`src/rtl/lfsr.sv`:
```
// Fibonacci shift-left LFSR with a per-load shift counter.
// The seed is reloaded every cycle that the block is idle or in reset.
module lfsr #(
  parameter int unsigned WIDTH = 17
) (
  input  logic             clk_96MHz,
  input  logic             reset,
  input  logic [WIDTH-1:0] polynomial,
  input  logic [WIDTH-1:0] start_data,
  input  logic             enable,
  output logic [WIDTH-1:0] value,
  output logic [WIDTH-1:0] iteration_number
);

  logic [WIDTH-1:0] value_q, value_d;
  logic [WIDTH-1:0] count_q, count_d;
  logic             feedback;

  // The polynomial is used live, so a tap change lands on the very next shift.
  always_comb begin
    feedback = ^(value_q & polynomial);
    value_d  = {value_q[WIDTH-2:0], feedback};
    count_d  = count_q + 1'b1;
  end

  always_ff @(posedge clk_96MHz) begin
    if (reset || !enable) begin
      value_q <= start_data;
      count_q <= '0;
    end else begin
      value_q <= value_d;
      count_q <= count_d;
    end
  end

  assign value            = value_q;
  assign iteration_number = count_q;

endmodule

```
`config.mk`:
```
export PLATFORM = asap7
export DESIGN_NAME = lfsr
export DESIGN_NICKNAME = d
export VERILOG_FILES = /design/src/rtl/lfsr.sv
export SDC_FILE = /design/constraint.sdc
export NUM_CORES = 1
export LEC_CHECK = 0
export ABC_AREA = 1
export BUFFER_PORTS_ARGS = -buffer_cell BUFx4_ASAP7_75t_R
export CORE_MARGIN = 1
export CORE_UTILIZATION = 46
export CORNER = TC
export CTS_BUF_LIST = BUFx16f_ASAP7_75t_R
export DETAILED_ROUTE_END_ITERATION = 12
export GPL_TIMING_DRIVEN = 0
export PLACE_DENSITY = 0.77
export SYNTH_ARGS = -nofsm -noshare
export SYNTH_HDL_FRONTEND = slang
export SYNTH_SLANG_ARGS = --single-unit
```
`constraint.sdc`:
```
# times in ps, capacitances in fF
create_clock -name clk_96MHz -period 240 [get_ports clk_96MHz]
set_input_delay 0 -clock clk_96MHz [delete_from_list [all_inputs] [get_ports clk_96MHz]]
set_output_delay 0 -clock clk_96MHz [all_outputs]
set_load 2 [all_outputs]
```
`asap7_excerpts/config.mk`:
```
# Some lines of asap7/config.mk
# The design's config.mk overrides what is set with ?=.
export DONT_USE_CELLS          = *x1p*_ASAP7* *xp*_ASAP7*
export DONT_USE_CELLS          += SDF* ICG*
export IO_PLACER_H             ?= M4
export IO_PLACER_V             ?= M5
export MIN_ROUTING_LAYER       ?= M2
export MIN_CLK_ROUTING_LAYER   ?= M4
export MAX_ROUTING_LAYER       ?= M7
```
`asap7_excerpts/tech.lef`:
```
# Some lines of asap7/lef/asap7_tech_1x_201209.lef
LAYER M2
  TYPE ROUTING ;
  DIRECTION HORIZONTAL ;
  WIDTH 0.018 ;
  PITCH 0.045 0.036 ;
END M2
LAYER M3
  TYPE ROUTING ;
  DIRECTION VERTICAL ;
  PITCH 0.036 ;
  WIDTH 0.018 ;
END M3
LAYER M4
  TYPE ROUTING ;
  DIRECTION HORIZONTAL ;
  PITCH 0.048 ;
  WIDTH 0.024 ;
END M4
LAYER M5
  TYPE ROUTING ;
  DIRECTION VERTICAL ;
  PITCH 0.048 ;
  WIDTH 0.024 ;
END M5
LAYER M6
  TYPE ROUTING ;
  DIRECTION HORIZONTAL ;
  PITCH 0.064 ;
  WIDTH 0.032 ;
END M6
LAYER M7
  TYPE ROUTING ;
  DIRECTION VERTICAL ;
  PITCH 0.064 ;
  WIDTH 0.032 ;
  TYPE ROUTING ;
  DIRECTION VERTICAL ;
END M7
# Some lines of asap7/lef/asap7sc7p5t_28_R_1x_220121a.lef
SITE asap7sc7p5t
  CLASS CORE ;
  SIZE 0.054 BY 0.270 ;
END asap7sc7p5t
```
`asap7_excerpts/setRC.tcl`:
```
# Some lines of asap7/setRC.tcl
# Resistance in kohm and capacitance in fF, per um of wire. Final timing uses extracted values instead.
set_layer_rc -layer M2 -resistance 4.62311E-02 -capacitance 1.84542E-01
set_layer_rc -layer M3 -resistance 3.63251E-02 -capacitance 1.53955E-01
set_layer_rc -layer M4 -resistance 2.03083E-02 -capacitance 1.89434E-01
set_layer_rc -layer M5 -resistance 1.93005E-02 -capacitance 1.71593E-01
set_layer_rc -layer M6 -resistance 1.18619E-02 -capacitance 1.76146E-01
set_layer_rc -layer M7 -resistance 1.25311E-02 -capacitance 1.47030E-01
set_wire_rc -signal -resistance 3.23151E-02 -capacitance 1.73323E-01
set_wire_rc -clock -resistance 5.13971E-02 -capacitance 1.44549E-01
```
`asap7_excerpts/cells.lib`:
```
/* An excerpt, not the whole library; the values are those that the flow read. Cells: for some kinds
   of gate, the type with the most instances after synthesis of the first run. It also covers part
   of the worst setup path after layout of the first run. Some of that path's arcs have their delay
   table, with only the index points near the path's slews and loads. All files have the units and
   conditions of the first. Everything else is left out. */
/* asap7/lib/NLDM/asap7sc7p5t_INVBUF_RVT_TT_nldm_220122.lib.gz */
library (asap7sc7p5t_INVBUF_RVT_TT_nldm_211120) {
  delay_model : table_lookup;
  capacitive_load_unit (1,ff);
  leakage_power_unit : "1pW";
  time_unit : "1ps";
  voltage_unit : "1V";
  nom_temperature : 25;
  nom_voltage : 0.7;
  operating_conditions (PVT_0P7V_25C) {
    process : 1;
    temperature : 25;
    voltage : 0.7;
  }
  lu_table_template (delay_template_7x7_x1) {
    variable_1 : input_net_transition;
    variable_2 : total_output_net_capacitance;
  }
  cell (BUFx6f_ASAP7_75t_R) {
    area : 0.1458;
    pin (Y) {
      direction : output;
      function : "A";
      max_capacitance : 184.32;
      timing () {
        related_pin : "A";
        timing_sense : positive_unate;
        timing_type : combinational;
        cell_rise (delay_template_7x7_x1) {
          index_1 ("5, 10, 20");
          index_2 ("5.76, 11.52");
          values ( \
            "17.1104, 21.3629", \
            "18.8364, 23.095", \
            "22.1322, 26.3731" \
          );
        }
      }
    }
    pin (A) {
      direction : input;
      capacitance : 1.20287;
    }
  }
  cell (INVx3_ASAP7_75t_R) {
    area : 0.0729;
    pin (Y) {
      direction : output;
      function : "!A";
      max_capacitance : 92.16;
      timing () {
        related_pin : "A";
        timing_sense : negative_unate;
        timing_type : combinational;
        cell_rise (delay_template_7x7_x1) {
          index_1 ("20, 40");
          index_2 ("1.44, 2.88");
          values ( \
            "9.74644, 12.6132", \
            "12.9711, 17.0825" \
          );
        }
      }
    }
    pin (A) {
      direction : input;
      capacitance : 1.76686;
    }
  }
}
/* asap7/lib/NLDM/asap7sc7p5t_SEQ_RVT_TT_nldm_220123.lib */
library (asap7sc7p5t_SEQ_RVT_TT_nldm_220123) {
  lu_table_template (delay_template_7x7) {
    variable_1 : input_net_transition;
    variable_2 : total_output_net_capacitance;
  }
  cell (DFFHQNx1_ASAP7_75t_R) {
    area : 0.2916;
    leakage_power () {
      value : 229.737;
    }
    pin (QN) {
      direction : output;
      function : "IQN";
      max_capacitance : 46.08;
      timing () {
        related_pin : "CLK";
        timing_sense : non_unate;
        timing_type : rising_edge;
        cell_fall (delay_template_7x7) {
          index_1 ("5, 10");
          index_2 ("1.44, 2.88");
          values ( \
            "50.6291, 58.9449", \
            "52.3665, 60.6831" \
          );
        }
      }
    }
    pin (CLK) {
      direction : input;
      capacitance : 0.474736;
    }
    pin (D) {
      direction : input;
      capacitance : 0.558822;
    }
    ff (IQN,IQNN) {
      clocked_on : "CLK";
      next_state : "!D";
    }
  }
}
/* asap7/lib/NLDM/asap7sc7p5t_SIMPLE_RVT_TT_nldm_211120.lib.gz */
library (asap7sc7p5t_SIMPLE_RVT_TT_nldm_211120) {
  lu_table_template (delay_template_7x7_x1) {
    variable_1 : input_net_transition;
    variable_2 : total_output_net_capacitance;
  }
  cell (AND3x1_ASAP7_75t_R) {
    area : 0.08748;
    leakage_power () {
      value : 100.76;
    }
    pin (Y) {
      direction : output;
      function : "(A * B * C)";
      max_capacitance : 46.08;
    }
    pin (A) {
      direction : input;
      capacitance : 0.589755;
    }
    pin (B) {
      direction : input;
      capacitance : 0.553015;
    }
    pin (C) {
      direction : input;
      capacitance : 0.55229;
    }
  }
  cell (AND3x4_ASAP7_75t_R) {
    area : 0.20412;
    pin (Y) {
      direction : output;
      function : "(A * B * C)";
      max_capacitance : 184.32;
      timing () {
        related_pin : "A";
        timing_sense : positive_unate;
        timing_type : combinational;
        cell_rise (delay_template_7x7_x1) {
          index_1 ("10, 20, 40");
          index_2 ("2.88, 5.76, 11.52");
          values ( \
            "26.796, 30.8637, 37.8794", \
            "29.6881, 33.8923, 40.8977", \
            "35.2086, 39.3627, 46.4841" \
          );
        }
      }
    }
    pin (A) {
      direction : input;
      capacitance : 0.994911;
    }
    pin (B) {
      direction : input;
      capacitance : 0.952843;
    }
    pin (C) {
      direction : input;
      capacitance : 0.984791;
    }
  }
  cell (AND4x2_ASAP7_75t_R) {
    area : 0.11664;
    pin (Y) {
      direction : output;
      function : "(A * B * C * D)";
      max_capacitance : 92.16;
      timing () {
        related_pin : "C";
        timing_sense : positive_unate;
        timing_type : combinational;
        cell_rise (delay_template_7x7_x1) {
          index_1 ("10, 20");
          index_2 ("1.44, 2.88");
          values ( \
            "36.4583, 41.1861", \
            "38.2882, 43.0265" \
          );
        }
      }
    }
    pin (A) {
      direction : input;
      capacitance : 0.594102;
    }
    pin (B) {
      direction : input;
      capacitance : 0.551155;
    }
    pin (C) {
      direction : input;
      capacitance : 0.548683;
    }
    pin (D) {
      direction : input;
      capacitance : 0.565816;
    }
  }
  cell (NAND2x1_ASAP7_75t_R) {
    area : 0.08748;
    leakage_power () {
      value : 91.2355;
    }
    pin (Y) {
      direction : output;
      function : "(!A) + (!B)";
      max_capacitance : 46.08;
      timing () {
        related_pin : "B";
        timing_sense : negative_unate;
        timing_type : combinational;
        cell_rise (delay_template_7x7_x1) {
          index_1 ("10, 20");
          index_2 ("0.72, 1.44");
          values ( \
            "10.162, 13.1686", \
            "13.3084, 16.7799" \
          );
        }
      }
    }
    pin (A) {
      direction : input;
      capacitance : 0.990183;
    }
    pin (B) {
      direction : input;
      capacitance : 0.990331;
    }
  }
}
```
## Word level (Yosys, flattened, before mapping)

Cells that the tools add are included.

- Input bits: 37
- Output and inout port bits: 34
- Flip-flop bits (word level): 34
- Logic and storage cells: 8

- Reductions and logical operators: 3
- Add/subtract/negate cells: 1
- Bitwise gates (word level): 1
- Multiplexer cells: 1

Operators with widths:

| cell | count |
|---|---|
| 17-bit by 1-bit adder with 17-bit output, second input constant | 1 |
| 17-bit bitwise AND | 1 |
| 17-bit two-way mux | 1 |
| 17-bit XOR reduction | 1 |
| 1-bit logical NOT | 1 |
| 1-bit logical OR | 1 |

## Logic depth before layout (Yosys ltp)

Gate-level depths: netlist of the first run.

- Depth after elaboration: 3
- Mapped depth: 9
- Gate-level depth less buffers: 9

## Worst setup path before layout of the first run

Ideal clock, no wire load.

- Path kind: register -> register
- Start point: register count_q[5] (netlist: iteration_number[5])
- End point: register count_q[15] (netlist: iteration_number[15])
- Library setup time: 20.2 ps
- Required time: 219.8 ps
- Period minus slack after synthesis: 269.9 ps
- Cell stages (with the launch flop): 9
- Arrival: 249.8 ps
- Slack: -29.9 ps
- Path buffers: 1
- Cell sequence: DFFHQNx1 INVx3 AND4x2 AND3x2 AND3x1 BUFx6f NAND2x2 NAND2x1 AND3x2

- Longest elaborated chain between the ends: 1

RTL lines:

| element | RTL line | text |
|---|---|---|
| from (decl) | 16 | `logic [WIDTH-1:0] count_q, count_d;` |
| from (signal assigned) | 32 | `count_q <= count_d;` |
| 17-bit by 1-bit adder with 17-bit output | 23 | `count_d = count_q + 1'b1;` |

Every way passes these cells.
A chain may end at the register's enable or synchronous reset.

## Final worst setup path of the first run

- Start point: register count_q[6] (netlist: iteration_number[6])
- End point: register count_q[15] (netlist: iteration_number[15])

Same word-level chain as after synthesis.

## The excerpt's cells in the synthesized netlist of the first run

Cells by type:

| cell type | count | total area (um^2) |
|---|---|---|
| DFFHQNx1 | 34 | 9.914 |
| NAND2x1 | 30 | 2.624 |
| AND3x1 | 25 | 2.187 |
| INVx3 | 5 | 0.364 |
| BUFx6f | 1 | 0.146 |
| AND4x2 | 1 | 0.117 |
| types not in the excerpt (16) | 119 | 10.789 |
| all cells | 215 | 26.142 |

## Worst setup path after layout of the first run, arc by arc

With extracted wires. A load is pins plus wire; the timer also models wire resistance, so a delay can differ from the table's value at that load.

- Path kind: register -> register
- Launch clock arrival: 38.9 ps

Arcs:

| cell type | pins | edge in and out | input wire delay (ps) | input transition (ps) | load (fF) | arc delay (ps) | output arrival (ps) |
|---|---|---|---|---|---|---|---|
| DFFHQNx1 | CLK to QN | rise to fall | 0.0 | 9.7 | 2.72 | 59.6 | 98.4 |
| INVx3 | A to Y | fall to rise | 0.2 | 34.3 | 1.52 | 12.2 | 110.9 |
| AND4x2 | C to Y | rise to rise | 0.1 | 13.4 | 2.02 | 38.9 | 149.9 |
| AND3x4 | A to Y | rise to rise | 0.2 | 19.5 | 1.52 | 27.6 | 177.7 |
| AND3x1 | A to Y | rise to rise | 0.2 | 11.3 | 1.25 | 26.3 | 204.2 |
| BUFx6f | A to Y | rise to rise | 0.1 | 17.3 | 7.65 | 22.3 | 226.6 |
| NAND2x2 | A to Y | rise to fall | 0.9 | 16.4 | 1.68 | 10.3 | 237.7 |
| NAND2x1 | B to Y | fall to rise | 0.1 | 10.7 | 0.69 | 10.3 | 248.1 |
| AND3x2 | A to Y | rise to rise | 0.1 | 17.3 | 0.77 | 28.3 | 276.5 |

- Arrival: 276.5 ps
- Required time: 266.5 ps
- Slack: -10.1 ps

==> results.md, run 1 <==
- Worst Path Required: 266 ps
- Slowest-stage cell, CP: DFFHQNx1
- PD cells: 13,400 mW/mm2
- Clock Power Share: 0.406
- Via count: 2,127
- Area grow syn2layout: 52.4%
- Largest area contributor in the netlist: DFFHQNx1
- Die ar.: 91.0 um2
- Largest cells by area after synthesis: DFFHQNx1 38%, NAND2x1 10%, AND3x1 8.4%
- Crit start category: register
- First-pass GRT wire length: 884 um
- Max cap viols: 0
- Cell area after layout: 39.8 um2
- Int Power: 0.398 mW
- Grt M4 use: 0.0358
- GRT M3 Usage: 0.159
- HPWL Detailed: 415 um
- Worst-Skew Late Latency: 40 ps
- Port Buffers: 69
- Residual DRC count: 0
- Number of nets in the layout: 366
- GRT busiest layer: M3
- 1st-iter DRT viols: 18
- Share of the synthesized area in the top cell type: 0.379
- Failing checks: negative setup slack
- Min cycle time layout: 250 ps
- Setup ws final: -10.1 ps
- ANT cells: 0
- Arr. time, crit path: 277 ps
- Sequential power share: 0.339
- Grt ovf: 0
- Post-synthesis sequential element count: 34
- GP Congestion: 0.533
- Setup WS pre-CTS: -32.4 ps
- RSZ-0062 raised after global routing: yes
- Sw Share: 0.256
- Max VDD drop: 0.00462 V
- H-tree depth: 2
- Final worst-path cycle share: 1.04
- Static leakage: 39.7 nW
- Ports: 71
- Vias per cell: 5.54
- Vias in the first global route: 2,117
- Share of post-route cells with drive strength above 1: 0.518
- Post-synthesis instance total: 215
- Syn Std Cell Area: 26.1 um2
- Clk root buf: BUFx16f
- Max_slew headroom: 0.828
- Avg WL per Cell: 1.48 um
- Worst hold-check path type: in2reg
- Gr usage total: 0.0782
- Fmax achieved: 4000 MHz
- Rows: 27
- Synth async-reset ratio: 0
- Syn_area_per_cell: 0.122 um2
- Die Y: 9.54 um
- Chip width: 9.54 um
- Clk sink count: 34
- Critical path class: reg2reg
- Warnings, synthesis: 1
- Filler instances: 280
- Slowest stage delay, CP: 60 ps
- Commonest cells in the synthesized netlist: 34 x DFFHQNx1, 30 x NAND2x1, 25 x AND3x1, 25 x INVx1, 23 x AO21x1
- Largest fanout on the critical path: 7
- Worst-path clk slew: 10 ps
- Placed inst area: 34.9 um2
- Synth unique cells: 22
- Max clock buf depth: 2
- Psw: 0.137 mW
- Worst setup EP type: register
- Fin Setup TNS: -32.4 ps
- Final Hold Fails: 0
- Combinational power share: 0.256
- M2 Usage GRT: 0.146
- TritonCTS clock tree: built
- Mapped Nets: 252
- Endpoints failing setup: 5
- Largest net degree at the start of global routing: 11
- ANT nets after route: 0
- Initial core utilization: 0.478
- Drt pass-1 iters: 4
- Routed WL: 568 um
- Crit path cell chain: INVx3, AND4x2, AND3x4, AND3x1, BUFx6f, NAND2x2, NAND2x1, AND3x2
- Slew Viols, Final: 0
- Final Skew: 2.27 ps
- Register area share after synthesis: 0.379
- Top FF cell, synth: DFFHQNx1
- CTS buffer count: 5
- Core area: 54.7 um2
- Worst-Margin Slew: 54.9 ps
- Count leader, synth: DFFHQNx1
- Status: finished, violations left
-- worst paths after layout --
| path | from | end | slack (ps) | depth (start not counted) |
|---|---|---|---|---|
| worst min-delay path | start_data[8] | value[8] | 7 | 3 |
| worst max register to register | iteration_number[6] | iteration_number[15] | -10 | 8 |
| worst max-delay path | iteration_number[6] | iteration_number[15] | -10 | 8 |
| worst min register to register | iteration_number[13] | iteration_number[13] | 58 | 1 |
-- state kept, by name (all words and copies together) (netlist names) --
register	flops
iteration_number	17
value	17
-- layout by cell type, fill, tap and decap left out, types with 4 or more instances in the layout --
cell / instances
AND2x2: 4
AND3x1: 25
AO21x1: 23
AOI21x1: 7
BUFx16f: 5
BUFx2: 23
BUFx3: 21
BUFx4: 69
DFFHQNx1: 34
INVx1: 25
INVx2: 14
INVx3: 5
NAND2x1: 28
NAND2x2: 4
NOR2x1: 12
OA21x2: 4
XNOR2x2: 5
XOR2x2: 10
-- routing by layer --
layer / part of all wire / wire length (um)
M7: 0 / 0
M6: 0 / 0
M5: 0.077 / 44
M4: 0.083 / 47
M3: 0.47 / 269
M2: 0.36 / 207
-- power groups by stage --
stage                     clock network [mW]  registers (mW)  logic [mW]
after floorplan                            0           0.185      0.0907
final                                  0.217           0.181       0.137
after detailed placement                   0           0.185       0.128
after global routing                   0.225           0.181       0.143
after global placement                     0           0.185       0.127
after CTS                              0.220           0.181       0.135
-- metrics by stage --
stage | hold WS (ps) | total power, mW | utilization | instances
floorplan | 6.11 | 0.275 | - | 215
global placement | 31.8 | 0.312 | 0.638 | 338
detailed placement | 32.2 | 0.313 | 0.638 | 338
CTS | 6.69 | 0.536 | 0.716 | 377
global route | 6.53 | 0.549 | 0.728 | 384
finish | 7.34 | 0.535 | 0.728 | 384
-- critical path: cells and delay by family (launching register included) --
family        cells  cell delay (ps)
simple gates      6              142
buf+inv           2               35
flops             1               60
-- layout make-up --
type                            count  area [um2]  share of cell area
Sequential cell                    34        9.91               0.249
Clock buffer                        5        1.60              0.0403
Buffer                              7       0.583              0.0146
Tap cell                           54        1.57              0.0395
Clock inverter                      3       0.160             0.00403
Timing Repair Buffer              107        10.1               0.254
Inverter                           41        2.11              0.0531
Multi-Input combinational cell    133        13.8               0.346
-- logic make-up after synthesis --
logic type / count (synthesis) / synth area share
buf+inv: 48 / 0.103
simple gates: 80 / 0.282
xor+xnor: 16 / 0.0987
flops: 34 / 0.379
compound gates: 37 / 0.137
-- repair_timing --
action | CTS | global route
hold buffers | 17 | 0
gates cloned | 0 | 0
pin swaps | 6 | 5
gates resized for setup | 0 | 1
hold endpoints to repair | 17 | 0
setup buffers | 14 | 7
setup endpoints to repair | 6 | 8
(Power assumes the default switching activity.)
==> run 2: changes to the inputs <==
CORE_ASPECT_RATIO = 0.75   (was default)
==> results.md, run 2 (same netlist as run 1, synthesis figures left out) <==
- Placed inst area: 34.7 um2 (-0.67%)
- Wl on M2: 201 um (-2.9%)
- Clk root buf: BUFx16f
- Crit path cell chain: INVx2, NAND2x1, XOR2x2, XNOR2x2, XOR2x2, INVx2, NAND3x1, NAND2x1, AOI21x1
- Min cycle time layout: 252 ps (+1.73 ps)
- Die Y: 8.53 um (-11%)
- Int Power: 0.394 mW (-1.0%)
- Max VDD drop: 0.00783 V (+70%)
- Commonest non-fill, non-tap cell in the layout: BUFx4
- Max cap viols: 0 (unchanged)
- Hold depth: 3 (unchanged)
- Crit start category: register
- Routed WL: 563 um (-0.88%)
- GRT busiest layer: M3
- Die ar.: 91.3 um2 (+0.34%)
- Slowest-stage cell, CP: DFFHQNx1
- Final Skew: 2.23 ps (-0.0387 ps)
- R2r endpoint: value[0]
- Rows: 23 (-15%)
- Worst Path Required: 265 ps (-2 ps)
- Endpoints failing setup: 5 (unchanged)
- RSZ-0062 raised after global routing: yes
- Setup WS pre-CTS: -33.6 ps (-1.24 ps)
- H-tree depth: 2 (unchanged)
- GRT M3 Usage: 0.159 (-0.000286)
- Clock Power Share: 0.402 (-0.004)
- Worst setup EP type: register
- Worst-Margin Slew: 64.4 ps (+9.48 ps)
- Final Hold Fails: 0 (unchanged)
- Chip width: 10.7 um (+12%)
- Static leakage: 38.9 nW (-2.1%)
- M3 WL: 255 um (-5.2%)
- Worst-Skew Late Latency: 40 ps (about the same)
- HPWL Detailed: 430 um (+3.5%)
- Vias per cell: 5.72 (+3.3%)
- Psw: 0.133 mW (-2.8%)
- Vias in the first global route: 2,080 (-1.7%)
- M4 wire length: 50 um (+6.4%)
- 1st-iter DRT viols: 24 (+6)
- Largest net degree at the start of global routing: 11 (unchanged)
- Commonest cells after routing, fill and taps aside: 69 x BUFx4, 34 x DFFHQNx1, 28 x NAND2x1, 25 x AND3x1, 24 x INVx1
- First-pass GRT wire length: 892 um (+0.90%)
- Grt ovf: 0 (unchanged)
- Failing checks: negative setup slack
- TritonCTS clock tree: built
- GP Congestion: 0.503 (-5.6%)
- CTS buffer count: 5 (unchanged)
- Worst hold-check path type: in2reg
- Hold Path End: value[15]
- Share of post-route cells with drive strength above 1: 0.509 (-0.00887)
- R2r startpoint: value[3]
- Max clock buf depth: 2 (unchanged)
- Gr usage total: 0.0795 (+0.00124)
- Filler instances: 280 (unchanged)
- Critical path class: reg2reg
- Max_slew headroom: 0.799 (-0.0296)
- Ports: 71 (unchanged)
- Cell area after layout: 39.0 um2 (-2.1%)
- M2 Usage GRT: 0.156 (+0.0103)
- Sequential power share: 0.344 (+0.005)
- Avg WL per Cell: 1.53 um (+3.4%)
- Number of nets in the layout: 360 (-1.6%)
- Status: finished, violations left
- Slowest stage delay, CP: 51 ps (-9 ps)
- Setup ws final: -11.8 ps (-1.73 ps)
- PD cells: 13,500 mW/mm2 (+0.62%)
- Via count: 2,105 (-1.0%)
- Reg2Reg Setup Slack: -12 ps (-2 ps)
- Grt M4 use: 0.0333 (-0.00256)
- Drt pass-1 iters: 3 (-1)
- Port Buffers: 69 (unchanged)
- Hold_sp: start_data[15]
- Fmax achieved: 3970 MHz (-0.69%)
- Slew Viols, Final: 0 (unchanged)
- Worst-path clk slew: 10 ps (about the same)
- Core area: 53.7 um2 (-1.9%)
- Combinational power share: 0.254 (-0.002)
- ANT nets after route: 0 (unchanged)
- Residual DRC count: 0 (unchanged)
- ANT cells: 0 (unchanged)
- Sw Share: 0.253 (-0.00331)
- Initial core utilization: 0.487 (+0.00948)
- Largest fanout on the critical path: 3 (-4)
- Area grow syn2layout: 49.2%
- Final worst-path cycle share: 1.05 (+0.00722)
- Clk sink count: 34 (unchanged)
- Arr. time, crit path: 276 ps (about the same)
- Worst Reg-to-Reg Cells: 9 (+1)
## run 2: cell count changes in the layout (fill, tap and decap cells not counted), sizes merged
cell | previous run | this run
INV | 44 | 42
BUF | 119 | 113
## run 2: power by group through the flow
stage / Sequential, mW / Clock, mW / Combinational, mW
detailed placement: 0.185 / 0 / 0.128
global route: 0.182 / 0.220 / 0.140
CTS: 0.182 / 0.213 / 0.134
finish: 0.181 / 0.212 / 0.134
global placement: 0.185 / 0 / 0.128
floorplan: 0.185 / 0 / 0.0907
## run 2: through the flow
stage | TNS, ps | utilization | instances | hold WS (ps) | power (mW)
after CTS | -37.7 | 0.721 | 365 | 7.18 | 0.528
final | -38.6 | 0.727 | 368 | 7.54 | 0.527
after global placement | -141 | 0.647 | 330 | 32.1 | 0.312
after floorplan | -94.7 | - | 215 | 6.11 | 0.275
after global routing | -76.1 | 0.727 | 368 | 6.72 | 0.541
after detailed placement | -151 | 0.647 | 330 | 32.5 | 0.313
## run 2: repair_timing
action | 4_1_cts | 5_1_grt
pin swaps | 5 | 5
setup endpoints to repair | 6 | 7
setup buffers | 12 | 3
hold buffers | 17 | 0
hold endpoints to repair | 17 | 0
gates resized for setup | 1 | 1
## run 2: routing by layer
metal | part of all wire | up-vias
M3 | 0.45 | 136
M1 | - | 876
M4 | 0.089 | 61
M5 | 0.099 | 0
M6 | 0 | 0
M7 | 0 | -
M2 | 0.36 | 1032
## run 2: area by class of cell
cell class                 instances  area (um2)  share of cell area
clock inverter                     1      0.0583             0.00150
tap                               46        1.34              0.0344
multi-input combinational        133        13.8               0.353
sequential                        34        9.91               0.254
inverter                          41        2.11              0.0542
clock buffer                       5        1.60              0.0411
buffer                             7       0.583              0.0150
timing repair buffer             101        9.62               0.247
## run 2: worst max-delay path by stage
| stage | from | end | slack [ps] | cells past startpoint |
|---|---|---|---|---|
| floorplan | iteration_number[5] | iteration_number[15] | -24 | 8 |
| global placement | iteration_number[0] | iteration_number[15] | -32 | 9 |
| detailed placement | iteration_number[0] | iteration_number[15] | -34 | 9 |
| CTS | value[4] | value[0] | -12 | 9 |
| global route | value[5] | value[0] | -18 | 9 |
| finish | value[3] | value[0] | -12 | 9 |
## run 2: critical path, delay by kind of cell (launching register included)
family / cells / cell delay (ps)
buf+inv: 2 / 24
xor+xnor: 3 / 108
compound gates: 1 / 12
flops: 1 / 51
simple gates: 3 / 41
==> run 3: changes to the inputs <==
HOLD_SLACK_MARGIN = 8.0   (was default)
MAX_ROUTING_LAYER = M5   (was default)
==> results.md, run 3 (same netlist as run 1, synthesis figures left out) <==
- H-tree depth: 2 (unchanged)
- Drt pass-1 iters: 4 (+1)
- Slowest stage delay, CP: 51 ps (about the same)
- 1st-iter DRT viols: 19 (-21%)
- Commonest non-fill, non-tap cell in the layout: BUFx4
- R2r startpoint: value[3]
- Int Power: 0.396 mW (+0.47%)
- Hold Path End: value[0]
- Max cap viols: 0 (unchanged)
- Vias in the first global route: 2,119 (+1.9%)
- Slew Viols, Final: 0 (unchanged)
- TritonCTS clock tree: built
- PD cells: 13,300 mW/mm2 (-1.3%)
- Final Hold Fails: 0 (unchanged)
- Failing checks: negative setup slack
- GP Congestion: 0.537 (+6.7%)
- Area grow syn2layout: 51.7%
- Worst-path clk slew: 10 ps (about the same)
- Core area: 53.7 um2 (unchanged)
- Worst hold-check path type: in2reg
- Commonest cells after routing, fill and taps aside: 69 x BUFx4, 34 x DFFHQNx1, 32 x BUFx2, 28 x NAND2x1, 25 x AND3x1
- Setup ws final: -11.7 ps (+0.0836 ps)
- Port Buffers: 69 (unchanged)
- Worst Path Required: 265 ps (about the same)
- Fin Setup TNS: -38.7 ps (-0.0713 ps)
- Final worst-path cycle share: 1.05 (about the same)
- Fmax achieved: 3970 MHz (about the same)
- Initial core utilization: 0.487 (unchanged)
- R2r endpoint: value[0]
- Slowest-stage cell, CP: DFFHQNx1
- Critical path class: reg2reg
- Gr usage total: 0.106 (+0.0264)
- Hold depth: 4 (+1)
- RSZ-0062 raised after global routing: yes
- Die ar.: 91.3 um2 (unchanged)
- Wl on M2: 206 um (+2.5%)
- ANT nets after route: 0 (unchanged)
- Endpoints failing setup: 5 (unchanged)
- Reg2Reg Setup Slack: -12 ps (about the same)
- Crit start category: register
- Bufs and invs on worst path: 2 (unchanged)
- Share of post-route cells with drive strength above 1: 0.523 (+0.0133)
- Arr. time, crit path: 276 ps (about the same)
- Max_slew headroom: 0.799 (about the same)
- Rows: 23 (unchanged)
- Hold_sp: start_data[0]
- Psw: 0.134 mW (+0.21%)
- Ports: 71 (unchanged)
- Residual DRC count: 0 (unchanged)
- Sequential power share: 0.343 (about the same)
- Clock Power Share: 0.400 (-0.002)
- Worst Hold Slack: 8.24 ps (+0.707 ps)
- Vias per cell: 5.73 (+0.12%)
- First-pass GRT wire length: 918 um (+2.9%)
- ANT cells: 0 (unchanged)
- Largest fanout on the critical path: 3 (unchanged)
- Clk sink count: 34 (unchanged)
- Max clock buf depth: 2 (unchanged)
- Filler instances: 284 (+1.4%)
- Routed WL: 574 um (+2.0%)
- Worst-Margin Slew: 64.3 ps (-0.0655 ps)
- Final Skew: 2.35 ps (+0.115 ps)
- Via count: 2,159 (+2.6%)
- Avg WL per Cell: 1.52 um (-0.48%)
- HPWL Detailed: 430 um (unchanged)
- Crit path max-delay family: XOR/XNOR gates
- Worst-Skew Late Latency: 40 ps (about the same)
- Number of nets in the layout: 369 (+2.5%)
- Worst setup EP type: register
- CTS buffer count: 5 (unchanged)
- Combinational power share: 0.258 (+0.004)
- Max VDD drop: 0.00786 V (+0.32%)
- Crit path cell chain: INVx2, NAND2x1, XOR2x2, XNOR2x2, XOR2x2, INVx2, NAND3x1, NAND2x1, AOI21x1
- Status: finished, violations left
- Largest net degree at the start of global routing: 11 (unchanged)
- M3 WL: 257 um (+0.78%)
- Chip width: 10.7 um (unchanged)
- Clk root buf: BUFx16f
- M4 wire length: 45 um (-10%)
- Sw Share: 0.253 (-0.000489)
- Min cycle time layout: 252 ps (-0.0836 ps)
- Worst Reg-to-Reg Cells: 9 (unchanged)
- Static leakage: 39.5 nW (+1.6%)
- Die Y: 8.53 um (unchanged)
- Grt ovf: 0 (unchanged)
## run 3: worst min-delay path, delay by kind of cell
kind / cells / cell delay (ps)
AO/OA/AOI/OAI: 1 / 8
AND/OR/NAND/NOR: 1 / 11
buffers and inverters: 2 / 39
## run 3: cell type report
class                      instances  area [um2]  share of cell area
multi-input combinational        133        13.8               0.347
buffer                             7       0.583              0.0147
sequential                        34        9.91               0.250
clock buffer                       5        1.60              0.0404
tap                               46        1.34              0.0338
clock inverter                     1      0.0583             0.00147
timing repair buffer             110        10.3               0.259
inverter                          41        2.11              0.0533
## run 3: metal layers
layer,up-vias,part of all wire,GRT usage
M5,0,0.11,0.0490
M7,-,0,-
M4,61,0.078,0.0310
M3,138,0.45,0.160
M2,1066,0.36,0.161
M6,0,0,-
M1,894,-,-
## run 3: worst max path at each step
stage	end	cells past startpoint	from
3_5_place_dp	iteration_number[15]	9	iteration_number[0]
6_report	value[0]	9	value[3]
4_1_cts	value[0]	9	value[4]
3_3_place_gp	iteration_number[15]	9	iteration_number[0]
5_1_grt	value[0]	9	value[5]
2_1_floorplan	iteration_number[15]	8	iteration_number[5]
## run 3: power groups by stage
stage	clock, mW	combinational (mW)	sequential, mW
finish	0.212	0.136	0.181
global route	0.220	0.142	0.182
CTS	0.213	0.136	0.182
detailed placement	0	0.128	0.185
global placement	0	0.128	0.185
floorplan	0	0.0907	0.185
## run 3: per-stage QoR
step	utilization	setup WS (ps)	cells	power [mW]	area, um2
finish	0.739	-11.7	377	0.529	39.7
global route	0.739	-18.4	377	0.543	39.7
CTS	0.732	-12.4	373	0.530	39.3
detailed placement	0.647	-33.7	330	0.313	34.7
global placement	0.647	-31.9	330	0.312	34.7
floorplan	-	-23.6	215	0.275	26.3
## run 3: what timing repair did
item	in CTS	in global routing
resized for setup	1	1
hold buffers	25	1
setup endpoints to repair	6	7
pin swaps	5	5
endpoints found under the hold margin	17	1
setup buffers	12	3
